## src/rtl/mem_stream_writer_if.sv

```systemverilog
// Merged-stream input and memory-write / count-publish outputs of the stream writer.
// stream_valid / stream_hdr qualify stream_dat in the cycle they are high; there is no backpressure.
interface mem_stream_writer_if #(
  parameter int NMEM = 12,
  parameter int DW   = 45,
  parameter int AW   = 6,
  parameter int BXW  = 3,
  parameter int SW   = 54
);
  logic [SW-1:0]       stream_dat;
  logic                stream_valid;
  logic                stream_hdr;
  logic [NMEM-1:0]     we;
  logic [BXW+AW-1:0]   waddr;
  logic [DW-1:0]       wdata;
  logic [NMEM*AW-1:0]  number_out;
  logic [BXW-1:0]      bx_out;
  logic                nums_valid;
  logic [NMEM-1:0]     ovf;
  logic                err;

  modport master (
    output stream_dat, stream_valid, stream_hdr,
    input  we, waddr, wdata, number_out, bx_out, nums_valid, ovf, err
  );

  modport slave (
    input  stream_dat, stream_valid, stream_hdr,
    output we, waddr, wdata, number_out, bx_out, nums_valid, ovf, err
  );
endinterface

```

## src/rtl/mem_stream_writer.sv

```systemverilog
// Demultiplexes the merged readout stream into NMEM BX-paged memories and
// publishes per-memory item counts at every BX boundary.
module mem_stream_writer #(
  parameter int NMEM = 12,
  parameter int DW   = 45,
  parameter int AW   = 6,
  parameter int BXW  = 3,
  parameter int SW   = 54
) (
  input  logic               clk,
  input  logic               reset,
  mem_stream_writer_if.slave bus,
  output logic               dbg_state_o
);

  localparam int TW = 4;
  localparam logic [AW-1:0] CNT_MAX = '1;

  typedef enum logic {
    IDLE = 1'b0,
    RECV = 1'b1
  } state_t;

  state_t               state_q, state_d;
  logic [AW-1:0]        cnt_q [NMEM];
  logic [AW-1:0]        cnt_d [NMEM];
  logic [BXW-1:0]       cur_bx_q, cur_bx_d;
  logic [NMEM-1:0]      we_q, we_d;
  logic [BXW+AW-1:0]    waddr_q, waddr_d;
  logic [DW-1:0]        wdata_q, wdata_d;
  logic [NMEM*AW-1:0]   number_q, number_d;
  logic [BXW-1:0]       bx_out_q, bx_out_d;
  logic                 nums_valid_q, nums_valid_d;
  logic [NMEM-1:0]      ovf_q, ovf_d;
  logic                 err_q, err_d;

  logic [TW-1:0]        tag;
  logic                 unused_dat;

  assign tag        = bus.stream_dat[SW-1 -: TW];
  assign unused_dat = ^bus.stream_dat[SW-TW-1:DW];

  always_comb begin
    state_d      = state_q;
    cur_bx_d     = cur_bx_q;
    cnt_d        = cnt_q;
    we_d         = '0;
    waddr_d      = waddr_q;
    wdata_d      = wdata_q;
    number_d     = number_q;
    bx_out_d     = bx_out_q;
    nums_valid_d = 1'b0;
    ovf_d        = ovf_q;
    err_d        = err_q;

    if (bus.stream_hdr) begin
      // cnt_q already includes a write issued by the word in the previous cycle
      if (state_q == RECV) begin
        for (int i = 0; i < NMEM; i++) number_d[i*AW +: AW] = cnt_q[i];
        bx_out_d     = cur_bx_q;
        nums_valid_d = 1'b1;
      end
      state_d  = RECV;
      cur_bx_d = bus.stream_dat[BXW-1:0];
      for (int i = 0; i < NMEM; i++) cnt_d[i] = '0;
      ovf_d = '0;
      if (bus.stream_valid) err_d = 1'b1;
    end else if (bus.stream_valid && state_q == RECV) begin
      if (int'(tag) >= NMEM) begin
        err_d = 1'b1;
      end else begin
        for (int k = 0; k < NMEM; k++) begin
          if (tag == TW'(k)) begin
            if (cnt_q[k] == CNT_MAX) begin
              ovf_d[k] = 1'b1;
            end else begin
              we_d[k]  = 1'b1;
              waddr_d  = {cur_bx_q, cnt_q[k]};
              wdata_d  = bus.stream_dat[DW-1:0];
              cnt_d[k] = cnt_q[k] + 1'b1;
            end
          end
        end
      end
    end
  end

  always_ff @(posedge clk or negedge reset) begin
    if (!reset) begin
      state_q      <= IDLE;
      for (int i = 0; i < NMEM; i++) cnt_q[i] <= '0;
      cur_bx_q     <= '0;
      we_q         <= '0;
      waddr_q      <= '0;
      wdata_q      <= '0;
      number_q     <= '0;
      bx_out_q     <= '0;
      nums_valid_q <= 1'b0;
      ovf_q        <= '0;
      err_q        <= 1'b0;
    end else begin
      state_q      <= state_d;
      cnt_q        <= cnt_d;
      cur_bx_q     <= cur_bx_d;
      we_q         <= we_d;
      waddr_q      <= waddr_d;
      wdata_q      <= wdata_d;
      number_q     <= number_d;
      bx_out_q     <= bx_out_d;
      nums_valid_q <= nums_valid_d;
      ovf_q        <= ovf_d;
      err_q        <= err_d;
    end
  end

  assign bus.we         = we_q;
  assign bus.waddr      = waddr_q;
  assign bus.wdata      = wdata_q;
  assign bus.number_out = number_q;
  assign bus.bx_out     = bx_out_q;
  assign bus.nums_valid = nums_valid_q;
  assign bus.ovf        = ovf_q;
  assign bus.err        = err_q;
  assign dbg_state_o    = state_q;

endmodule

```

## src/flat_wrapper.sv

```systemverilog
// flat-port wrapper written by rule: the top's interface ports become plain ports
module mem_stream_writer_flat 
#(
  parameter int NMEM = 12,
  parameter int DW   = 45,
  parameter int AW   = 6,
  parameter int BXW  = 3,
  parameter int SW   = 54
)
  (clk, reset, dbg_state_o, bus_stream_dat, bus_stream_valid, bus_stream_hdr, bus_we, bus_waddr, bus_wdata, bus_number_out, bus_bx_out, bus_nums_valid, bus_ovf, bus_err);
  mem_stream_writer_if #(.NMEM(NMEM), .DW(DW), .AW(AW), .BXW(BXW), .SW(SW)) bus_i ();
  input  logic clk;
  input  logic reset;
  output logic dbg_state_o;
  input wire logic [$bits(bus_i.stream_dat)-1:0] bus_stream_dat;
  input wire logic [$bits(bus_i.stream_valid)-1:0] bus_stream_valid;
  input wire logic [$bits(bus_i.stream_hdr)-1:0] bus_stream_hdr;
  output wire logic [$bits(bus_i.we)-1:0] bus_we;
  output wire logic [$bits(bus_i.waddr)-1:0] bus_waddr;
  output wire logic [$bits(bus_i.wdata)-1:0] bus_wdata;
  output wire logic [$bits(bus_i.number_out)-1:0] bus_number_out;
  output wire logic [$bits(bus_i.bx_out)-1:0] bus_bx_out;
  output wire logic [$bits(bus_i.nums_valid)-1:0] bus_nums_valid;
  output wire logic [$bits(bus_i.ovf)-1:0] bus_ovf;
  output wire logic [$bits(bus_i.err)-1:0] bus_err;
  assign bus_i.stream_dat = bus_stream_dat;
  assign bus_i.stream_valid = bus_stream_valid;
  assign bus_i.stream_hdr = bus_stream_hdr;
  assign bus_we = bus_i.we;
  assign bus_waddr = bus_i.waddr;
  assign bus_wdata = bus_i.wdata;
  assign bus_number_out = bus_i.number_out;
  assign bus_bx_out = bus_i.bx_out;
  assign bus_nums_valid = bus_i.nums_valid;
  assign bus_ovf = bus_i.ovf;
  assign bus_err = bus_i.err;
  mem_stream_writer #(.NMEM(NMEM), .DW(DW), .AW(AW), .BXW(BXW), .SW(SW)) u_core (.clk(clk), .reset(reset), .bus(bus_i), .dbg_state_o(dbg_state_o));
endmodule
```

## config.mk

```make
export PLATFORM = ihp-sg13g2
export DESIGN_NAME = mem_stream_writer_flat
export DESIGN_NICKNAME = d
export VERILOG_FILES = /design/src/rtl/mem_stream_writer_if.sv /design/src/rtl/mem_stream_writer.sv /design/src/flat_wrapper.sv
export SDC_FILE = /design/constraint.sdc
export NUM_CORES = 1
export LEC_CHECK = 0
export ABC_AREA = 1
export BUFFER_PORTS_ARGS = -buffer_cell sg13g2_buf_2
export CAP_MARGIN = 5
export CORE_MARGIN = 20
export CORE_UTILIZATION = 55
export DETAILED_ROUTE_END_ITERATION = 8
export PLACE_DENSITY = 0.9
export SYNTH_ARGS = -nofsm -noshare
export SYNTH_HDL_FRONTEND = slang
export SYNTH_SLANG_ARGS = --single-unit
```

## constraint.sdc

```tcl
create_clock -name clk -period 2.1 [get_ports clk]
set_input_delay 0.315 -clock clk [delete_from_list [all_inputs] [get_ports clk]]
set_output_delay 0.315 -clock clk [all_outputs]
set_load 0.02 [all_outputs]
```

==> run_results.csv, run 1 <==
group,metric,value,unit
routing,num_vias,9018,
setup_path,rr_startpoint,"u_core.cnt_q[37]$_DFFE_PN0P_",
floorplan,initial_core_util,0.565,
setup_path,cp-start-kind,"flip-flop",
logic_synthesis,syn_inst,1103,
logic_synthesis,post-synth-top-area-cell,"dfrbpq_1",
run,max-cap-violations,0,
cts,clock-sinks,231,
routing,initialDrtViolationCount,527,
min_path,hold_path.startpoint,"bus_stream_dat[0]",
floorplan,tap-cell-count,0,
setup_path,r2r-end,"u_core.bus.wdata[23]$_DFFE_PN0P_",
setup_path,cp-startpoint,"u_core.cnt_q[37]$_DFFE_PN0P_",
routing,drtAntennaViolNets,0,
layout,seq_area,11300,um^2
routing,vias_per_cell,6.29,
floorplan,die_w,226,um
cts,htreeDepth,3,
timing,fmax,516,MHz
logic_synthesis,yosys_warnings,1,
global_route,track_usage,0.106,
timing,period_minus_slack,1.94,ns
global_route,grt_pass1_vias,8896,
layout,final_util,0.683,
global_route,globalRoutemetal3Util,0.150,
timing,final_hold_viol_count,0,
floorplan,core_region_area,33600,um^2
logic_synthesis,synth_flop_cell,"dfrbpq_1",
floorplan,rows,48,
setup_path,cp-endpoint,"u_core.bus.wdata[23]$_DFFE_PN0P_",
setup_path,required,2.26,ns
placed_design,place.port_buffers,208,
routing,first_pass_iters,4,
logic_synthesis,seq_area_frac_synth,0.596,
logic_synthesis,syn_area,19000,um^2
power,irDropWorstVdd,0.00856,V
floorplan,io-pin-count,214,
floorplan,fp.dieH,226,um
layout,fillCellCount,1487,
cts,cts_hold_buf,0,
logic_synthesis,synth_fp_nets,1161,
layout,antenna_cells,0,
setup_path,cp_max_fo,7,
cts,cts.reportedPaths.clkPinSlew,0.02,ns
setup_path,cp_data_arrival_time,2.10,ns
routing,drt-wirelength-per-cell,28.9,um
layout,final_cell_mix,"231 x dfrbpq_1, 219 x buf_2, 196 x nand2_1",
global_route,grt.metal4_usage,0.00636,
placed_design,place_ws,0.179,ns
global_route,grt_first_pass_wirelength,63000,um
timing,tns,0,ns
timing,drv_fanout,0,
routing,drc,0,
global_route,gr-total-overflow,0,
global_route,grt_max_degree,9,
layout,layout_commonest_cell,"dfrbpq_1",
timing,fin_crit_sh,0.923,
placed_design,gp_congestion,0.529,
global_route,antenna_found_initial,0,
logic_synthesis,synth_top_area_frac,0.596,
routing,routed_wirelength,41400,um
cts,cts_root_buf,"buf_8",
logic_synthesis,synth-seq-cells,231,
cts,clkLatencyLatePin,0.29,ns
cts,cts_tree,"built",
global_route,grt_use_metal2,0.282,
floorplan,die-area,51000,um^2
layout,multi_input_area,6290,um^2
logic_synthesis,synth_area_leaders,"dfrbpq_1 60%, nand2_1 7.5%, mux2_1 5.4%, nor2_1 4.4%, o21ai_1 4.4%",
placed_design,dp_hpwl,32200,um
timing,worst_pin_slew,0.456,ns
timing,finalSetupViolations,0,
logic_synthesis,ys_types,26,
timing,holdWs,0.210,ns
setup_path,crit_path_end_kind,"flip-flop",
setup_path,rr_worst_depth,14,
power,p_per_area,497,nW/um^2
cts,clockBufferDepth,3,
power,finalPower,11400,uW
layout,final_nets,1489,
layout,final_layout_size_suffix_gt1_frac,0.208,
timing,clock_skew,0.00905,ns
timing,max-slew-margin-rel,0.818,
run_status,outcome,"complete, no violations",
timing,grt_setup_unrepaired,"no",
min_path,holdCritPathClass,"input port to flip-flop",
timing,layout_setup_ws,0.162,ns
timing,slew_violations,0,
logic_synthesis,avgSynthCellArea,17.2,um^2
setup_path,setup.worst_path.class,"flip-flop to flip-flop",
layout,area_growth,21.0,%
setup_path,r2r_slack,0.16,ns
cts,numCtsBuffers,38,
power,p_leak,0.836,uW
global_route,grt-busiest-layer,"Metal2",
-- critical path, cell delays in order, from the launching register on --
cell	delay, ns
dfrbpq_1	0.21
inv_1	0.06
nor3_1	0.14
nand3_1	0.15
inv_2	0.06
nand2_1	0.06
nand2_2	0.05
inv_2	0.08
nor4_2	0.13
nand4_1	0.16
o21ai_1	0.16
buf_8	0.12
buf_4	0.11
buf_2	0.13
mux2_1	0.19
-- registers in the layout, indices dropped and copies added, names as in the netlist --
signal                 count
u_core.cur_bx_q            3
u_core.bus.number_out     72
u_core.cnt_q              72
u_core.bus.ovf            12
u_core.bus.err             1
u_core.bus.waddr           9
u_core.bus.bx_out          3
u_core.bus.wdata          45
u_core.dbg_state_o         1
u_core.bus.we             12
u_core.bus.nums_valid      1
-- layout make-up --
type,count,share of cell area
Clock buffer,41,0.0724
Timing Repair Buffer,334,0.127
Inverter,140,0.0341
Clock inverter,1,0.000237
Sequential cell,231,0.493
Multi-Input combinational cell,686,0.274
-- synth_stat cells, types with 10 or more instances --
library cell / n
dfrbpq_1: 231
nand3_1: 22
a22oi_1: 10
nor3_1: 64
inv_1: 129
nand4_1: 12
nand2_1: 196
buf_1: 31
inv_2: 11
a21oi_1: 87
mux2_1: 56
o21ai_1: 92
nor2_1: 116
-- stage by stage --
| step | area, um^2 | cells |
|---|---|---|
| floorplan | 19000 | 1103 |
| global placement | 21300 | 1390 |
| detailed placement | 21300 | 1390 |
| CTS | 23000 | 1432 |
| global route | 23000 | 1433 |
| finish | 23000 | 1433 |
-- worst min-delay path by stage --
stage	endpoint	slack, ns	cells after the start
6_report	u_core.cur_bx_q[0]$_DFFE_PN0P_	0.21	3
5_1_grt	u_core.cur_bx_q[0]$_DFFE_PN0P_	0.19	3
4_1_cts	u_core.cur_bx_q[0]$_DFFE_PN0P_	0.19	3
3_5_place_dp	u_core.cnt_q[4]$_DFFE_PN0P_	0.28	1
3_3_place_gp	u_core.cnt_q[4]$_DFFE_PN0P_	0.27	1
2_1_floorplan	u_core.cnt_q[16]$_DFFE_PN0P_	0.26	1
-- layer usage --
layer | vias to the layer above | wire [um]
Metal1 | 4448 | -
Metal4 | 11 | 2590
Metal2 | 4182 | 22300
Metal3 | 377 | 16400
Metal5 | - | 89
-- cells by family after synthesis --
group                  share of synthesized area
buffers and inverters                     0.0727
AO/OA/AOI/OAI                             0.0935
multiplexers                              0.0535
AND/OR/NAND/NOR                            0.184
flip-flops                                 0.596
-- report_power, final --
part / total (uW) / switching (uW) / internal, uW
logic: 1090 / 647 / 443
clock network: 3790 / 1260 / 2520
registers: 6540 / 130 / 6410
-- timing repair --
action                                  4_1_cts  5_1_grt
resized for setup                             0        2
endpoints found under the setup margin        0       12
setup buffers                                 0        1
(Power assumes the default switching activity.)
==> inputs of run 2 (changes only) <==
==> constraint.sdc (replaced) <==
create_clock -name clk -period 2.07 [get_ports clk]
set_input_delay 0.3105 -clock clk [delete_from_list [all_inputs] [get_ports clk]]
set_output_delay 0.3105 -clock clk [all_outputs]
set_load 0.02 [all_outputs]
==> run_results.csv, run 2 (same netlist as run 1, synthesis figures left out) <==
group,metric,value,unit
timing,worst_pin_slew,0.321,ns
layout,final_nets,1487,
run,max-cap-violations,0,
global_route,antenna_found_initial,0,
cts,numCtsBuffers,38,
timing,holdWs,0.200,ns
layout,final_layout_size_suffix_gt1_frac,0.202,
placed_design,place_area,21200,um^2
global_route,gr-total-overflow,0,
layout,antenna_cells,0,
global_route,grt_first_pass_wirelength,62500,um
floorplan,rows,48,
power,p_leak,0.840,uW
timing,max-slew-margin-rel,0.872,
cts,htreeDepth,3,
cts,clkLatencyLatePin,0.29,ns
routing,metal4WireLength,2430,um
timing,grt_setup_unrepaired,"no",
layout,final_util,0.682,
routing,drtAntennaViolNets,0,
cts,clockBufferDepth,3,
floorplan,core_region_area,33600,um^2
cts,cts_hold_buf,0,
placed_design,place.port_buffers,208,
layout,layout_commonest_cell,"dfrbpq_1",
run_status,outcome,"complete, no violations",
timing,final_hold_viol_count,0,
routing,wl_metal3,16400,um
routing,first_pass_iters,4,
timing,fmax,517,MHz
layout,final_area,22900,um^2
timing,drv_fanout,0,
timing,slew_violations,0,
floorplan,die_w,226,um
layout,area_growth,20.8,%
routing,wl_metal2,22200,um
cts,cts_root_buf,"buf_8",
setup_path,setup.worst_path.class,"flip-flop to flip-flop",
global_route,grt_max_degree,9,
timing,clock_skew,0.0139,ns
power,p_per_area,505,nW/um^2
floorplan,initial_core_util,0.565,
floorplan,io-pin-count,214,
global_route,track_usage,0.105,
setup_path,cp_max_fo,8,
placed_design,gp_congestion,0.524,
routing,routed_wirelength,41200,um
min_path,holdCritPathClass,"input port to flip-flop",
setup_path,cp-start-kind,"flip-flop",
cts,cts_tree,"built",
routing,vias_per_cell,6.23,
timing,tns,0,ns
routing,num_vias,8919,
floorplan,fp.dieH,226,um
routing,highest_layer,"Metal5",
routing,initialDrtViolationCount,496,
routing,drt-wirelength-per-cell,28.8,um
layout,final_cell_mix,"231 x dfrbpq_1, 212 x buf_2, 196 x nand2_1",
setup_path,cp_data_arrival_time,2.09,ns
cts,clock-sinks,231,
power,irDropWorstVdd,0.00961,V
cts,cts.reportedPaths.clkPinSlew,0.02,ns
routing,drc,0,
global_route,grt_pass1_vias,8811,
floorplan,die-area,51000,um^2
placed_design,dp_hpwl,32200,um
setup_path,crit_path_end_kind,"flip-flop",
timing,period_minus_slack,1.93,ns
floorplan,tap-cell-count,0,
timing,finalSetupViolations,0,
setup_path,required,2.23,ns
timing,fin_crit_sh,0.934,
[run 2: cell types whose count changed in the layout (fill, tap and decap cells not counted)]
cell and delta:
nor2_1 -1, nor2_2 +1, buf_4 -3, buf_2 -7, buf_1 +8
[run 2: cell type report]
cell class,count,area (um^2)
clock buffers,41,1660
clock inverters,1,5.44
fillers,1486,10700
inverters,140,784
multi-input cells,686,6290
flip-flops and latches,231,11300
repair buffers,332,2870
[run 2: worst max-delay path, stage by stage, from the launching register on]
cell      delay [ns]
dfrbpq_1        0.21
inv_1           0.07
nor3_1          0.11
nand3_1         0.14
inv_2           0.06
nand2_1         0.06
nand2_2         0.06
inv_2           0.08
nor4_2          0.14
nand4_1         0.16
o21ai_1         0.16
buf_8           0.12
buf_2           0.13
buf_8           0.12
mux2_1          0.17
[run 2: repair_timing]
action,CTS,global route
endpoints found under the setup margin,0,32
hold endpoints to repair,0,0
setup buffers,0,2
resized for setup,0,2
[run 2: where the power goes]
| group | total [uW] | switching (uW) | internal (uW) |
|---|---|---|---|
| clock | 3840 | 1270 | 2560 |
| sequential | 6630 | 128 | 6510 |
| combinational | 1100 | 655 | 445 |
| total | 11600 | 2060 | 9510 |
[run 2: final timing paths]
| kind | from | endpoint | slack (ns) | depth (start not counted) |
|---|---|---|---|---|
| max in group asynchronous | reset | u_core.bus.wdata[2]$_DFFE_PN0P_ | 1.08 | 5 |
| setup / recovery | u_core.cnt_q[37]$_DFFE_PN0P_ | u_core.bus.wdata[10]$_DFFE_PN0P_ | 0.14 | 14 |
| min in group asynchronous | reset | u_core.cnt_q[55]$_DFFE_PN0P_ | 0.42 | 2 |
| hold reg to reg | u_core.bus.number_out[8]$_DFFE_PN0P_ | u_core.bus.number_out[8]$_DFFE_PN0P_ | 0.28 | 2 |
| hold / removal | bus_stream_dat[1] | u_core.cur_bx_q[1]$_DFFE_PN0P_ | 0.20 | 3 |
| setup reg to reg | u_core.cnt_q[37]$_DFFE_PN0P_ | u_core.bus.wdata[10]$_DFFE_PN0P_ | 0.14 | 14 |
[run 2: per-layer routing]
metal | up-vias | track usage
Metal1 | 4432 | -
Metal2 | 4140 | 0.274
Metal3 | 339 | 0.153
Metal4 | 8 | 0.0104
Metal5 | - | 0
[run 2: per-stage QoR]
stage	setup slack, ns	cells	power [uW]
after floorplan	0.518	1103	7240
after global routing	0.00342	1431	11900
final	0.138	1431	11600
after global placement	0.227	1386	7730
after detailed placement	0.145	1387	7780
after CTS	0.132	1429	11600
==> inputs of run 3 (changes only) <==
--- a/config.mk
+++ b/config.mk
@@ -8,6 +8,7 @@
 export ABC_AREA = 1
 export BUFFER_PORTS_ARGS = -buffer_cell sg13g2_buf_2
 export CAP_MARGIN = 5
+export CORE_ASPECT_RATIO = 0.5
 export CORE_MARGIN = 20
 export CORE_UTILIZATION = 55
 export DETAILED_ROUTE_END_ITERATION = 8
==> run_results.csv, run 3 (same netlist as run 1, synthesis figures left out) <==
group,metric,value,unit
run_status,outcome,"complete, no violations",
routing,drc,0,
timing,max-slew-margin-rel,0.881,
timing,slew_violations,0,
setup_path,critPathSlowestCell,"dfrbpq_1",
routing,first_pass_iters,5,
floorplan,tap-cell-count,0,
cts,numCtsBuffers,38,
setup_path,cpPeakStageDelay,0.21,ns
power,p_comb_frac,0.094,
routing,routed_wirelength,41200,um
floorplan,core_region_area,33700,um^2
power,p_per_area,505,nW/um^2
layout,final_layout_size_suffix_gt1_frac,0.205,
placed_design,dp_hpwl,32200,um
cts,cts.reportedPaths.clkPinSlew,0.03,ns
power,p_int,9510,uW
setup_path,critPathMostFrequentCell,"inv_1",
routing,wl_metal2,23100,um
floorplan,io-pin-count,214,
power,p_seq_frac,0.573,
layout,layout_commonest_cell,"dfrbpq_1",
power,p_sw,2050,uW
layout,antenna_cells,0,
run,max-cap-violations,0,
timing,fmax,528,MHz
setup_path,cp_data_arrival_time,2.06,ns
timing,period_minus_slack,1.89,ns
global_route,gr-total-overflow,0,
placed_design,gp_congestion,0.554,
layout,seq_area,11300,um^2
cts,clockBufferDepth,3,
cts,postCtsResizedCells,0,
cts,clock-sinks,231,
layout,final_nets,1480,
power,finalPower,11600,uW
routing,wl_metal3,15600,um
placed_design,place.port_buffers,208,
power,clkPwrFrac,0.333,
timing,fin_crit_sh,0.915,
setup_path,crit_path_end_kind,"flip-flop",
timing,finalSetupViolations,0,
routing,drt-wirelength-per-cell,29.0,um
setup_path,setup.worst_path.class,"flip-flop to flip-flop",
cts,cts_hold_buf,0,
routing,initialDrtViolationCount,611,
routing,drtAntennaViolNets,0,
cts,post-cts-setup-buffers,0,
timing,clock_skew,0.0104,ns
cts,cts_root_buf,"buf_8",
timing,holdWs,0.205,ns
layout,final_cell_mix,"231 x dfrbpq_1, 216 x buf_2, 196 x nand2_1",
power,p_leak,0.865,uW
timing,grt_setup_unrepaired,"no",
layout,multi_input_area,6290,um^2
global_route,grt_max_degree,9,
cts,clkLatencyLatePin,0.29,ns
setup_path,cp_max_fo,5,
global_route,grt_pass1_vias,8815,
min_path,holdCritPathClass,"input port to flip-flop",
power,switching_share,0.178,
cts,cts_tree,"built",
setup_path,cp-start-kind,"flip-flop",
cts,htreeDepth,3,
layout,fillCellCount,1432,
floorplan,die-area,51900,um^2
floorplan,fp.dieH,171,um
global_route,track_usage,0.102,
global_route,grt_first_pass_wirelength,62500,um
routing,num_vias,9158,
setup_path,crit_chain,"inv_1, nor3_1, nand3_1, inv_2, nand2_1, nand2_2, inv_1, nor4_2, nand4_1, o21ai_1, buf_8, buf_4, buf_2, mux2_1",
routing,vias_per_cell,6.43,
routing,metal4WireLength,2570,um
timing,tns,0,ns
timing,worst_pin_slew,0.299,ns
setup_path,required,2.23,ns
timing,drv_fanout,0,
power,irDropWorstVdd,0.0226,V
floorplan,die_w,303,um
layout,area_growth,20.5,%
floorplan,initial_core_util,0.563,
timing,final_hold_viol_count,0,
global_route,antenna_found_initial,0,
floorplan,rows,34,
## run 3: cell count changes in the layout (fill, tap and decap cells not counted), sizes merged
cell and change:
buf -7
## run 3: power groups by stage
| stage | sequential, uW | combinational, uW | clock, uW |
|---|---|---|---|
| after floorplan | 6850 | 397 | 0 |
| after global placement | 6660 | 1060 | 0 |
| after detailed placement | 6680 | 1080 | 0 |
| after CTS | 6630 | 1090 | 3860 |
| after global routing | 6660 | 1170 | 4010 |
| final | 6630 | 1090 | 3850 |
## run 3: metal layers
| layer | global-route usage | part of all wire | vias up |
|---|---|---|---|
| Metal1 | - | - | 4434 |
| Metal2 | 0.287 | 0.56 | 4287 |
| Metal3 | 0.137 | 0.38 | 433 |
| Metal4 | 0.00266 | 0.062 | 4 |
| Metal5 | 0 | 0.00048 | - |
## run 3: path summary, 6_finish.rpt
check	startpoint	endpoint	slack, ns	cells after the start
max in group asynchronous	reset	u_core.bus.number_out[28]$_DFFE_PN0P_	1.05	4
worst max-delay path	u_core.cnt_q[37]$_DFFE_PN0P_	u_core.bus.wdata[13]$_DFFE_PN0P_	0.18	14
worst min register to register	u_core.bus.waddr[8]$_DFFE_PN0P_	u_core.bus.waddr[8]$_DFFE_PN0P_	0.29	2
worst min-delay path	bus_stream_dat[2]	u_core.cur_bx_q[2]$_DFFE_PN0P_	0.20	3
min in group asynchronous	reset	u_core.bus.wdata[10]$_DFFE_PN0P_	0.32	1
worst max register to register	u_core.cnt_q[37]$_DFFE_PN0P_	u_core.bus.wdata[13]$_DFFE_PN0P_	0.18	14
## run 3: cell type report
class,instances,share of cell area
Inverter,140,0.0342
Multi-Input combinational cell,686,0.275
Sequential cell,231,0.494
Clock buffer,41,0.0727
Clock inverter,1,0.000238
Timing Repair Buffer,325,0.124
## run 3: through the flow
stage	setup slack, ns	instances	util	instance area [um^2]
after floorplan	0.518	1103	-	19000
after global placement	0.235	1382	0.629	21200
after detailed placement	0.155	1382	0.629	21200
after CTS	0.216	1424	0.678	22900
after global routing	0.0289	1424	0.678	22900
final	0.176	1424	0.678	22900
## run 3: worst max-delay path, delay by kind of cell, from the launching register on
family | cells | cell delay (ns)
buf+inv | 6 | 0.58
simple gates | 6 | 0.63
compound gates | 1 | 0.15
flops | 1 | 0.21
mux | 1 | 0.17
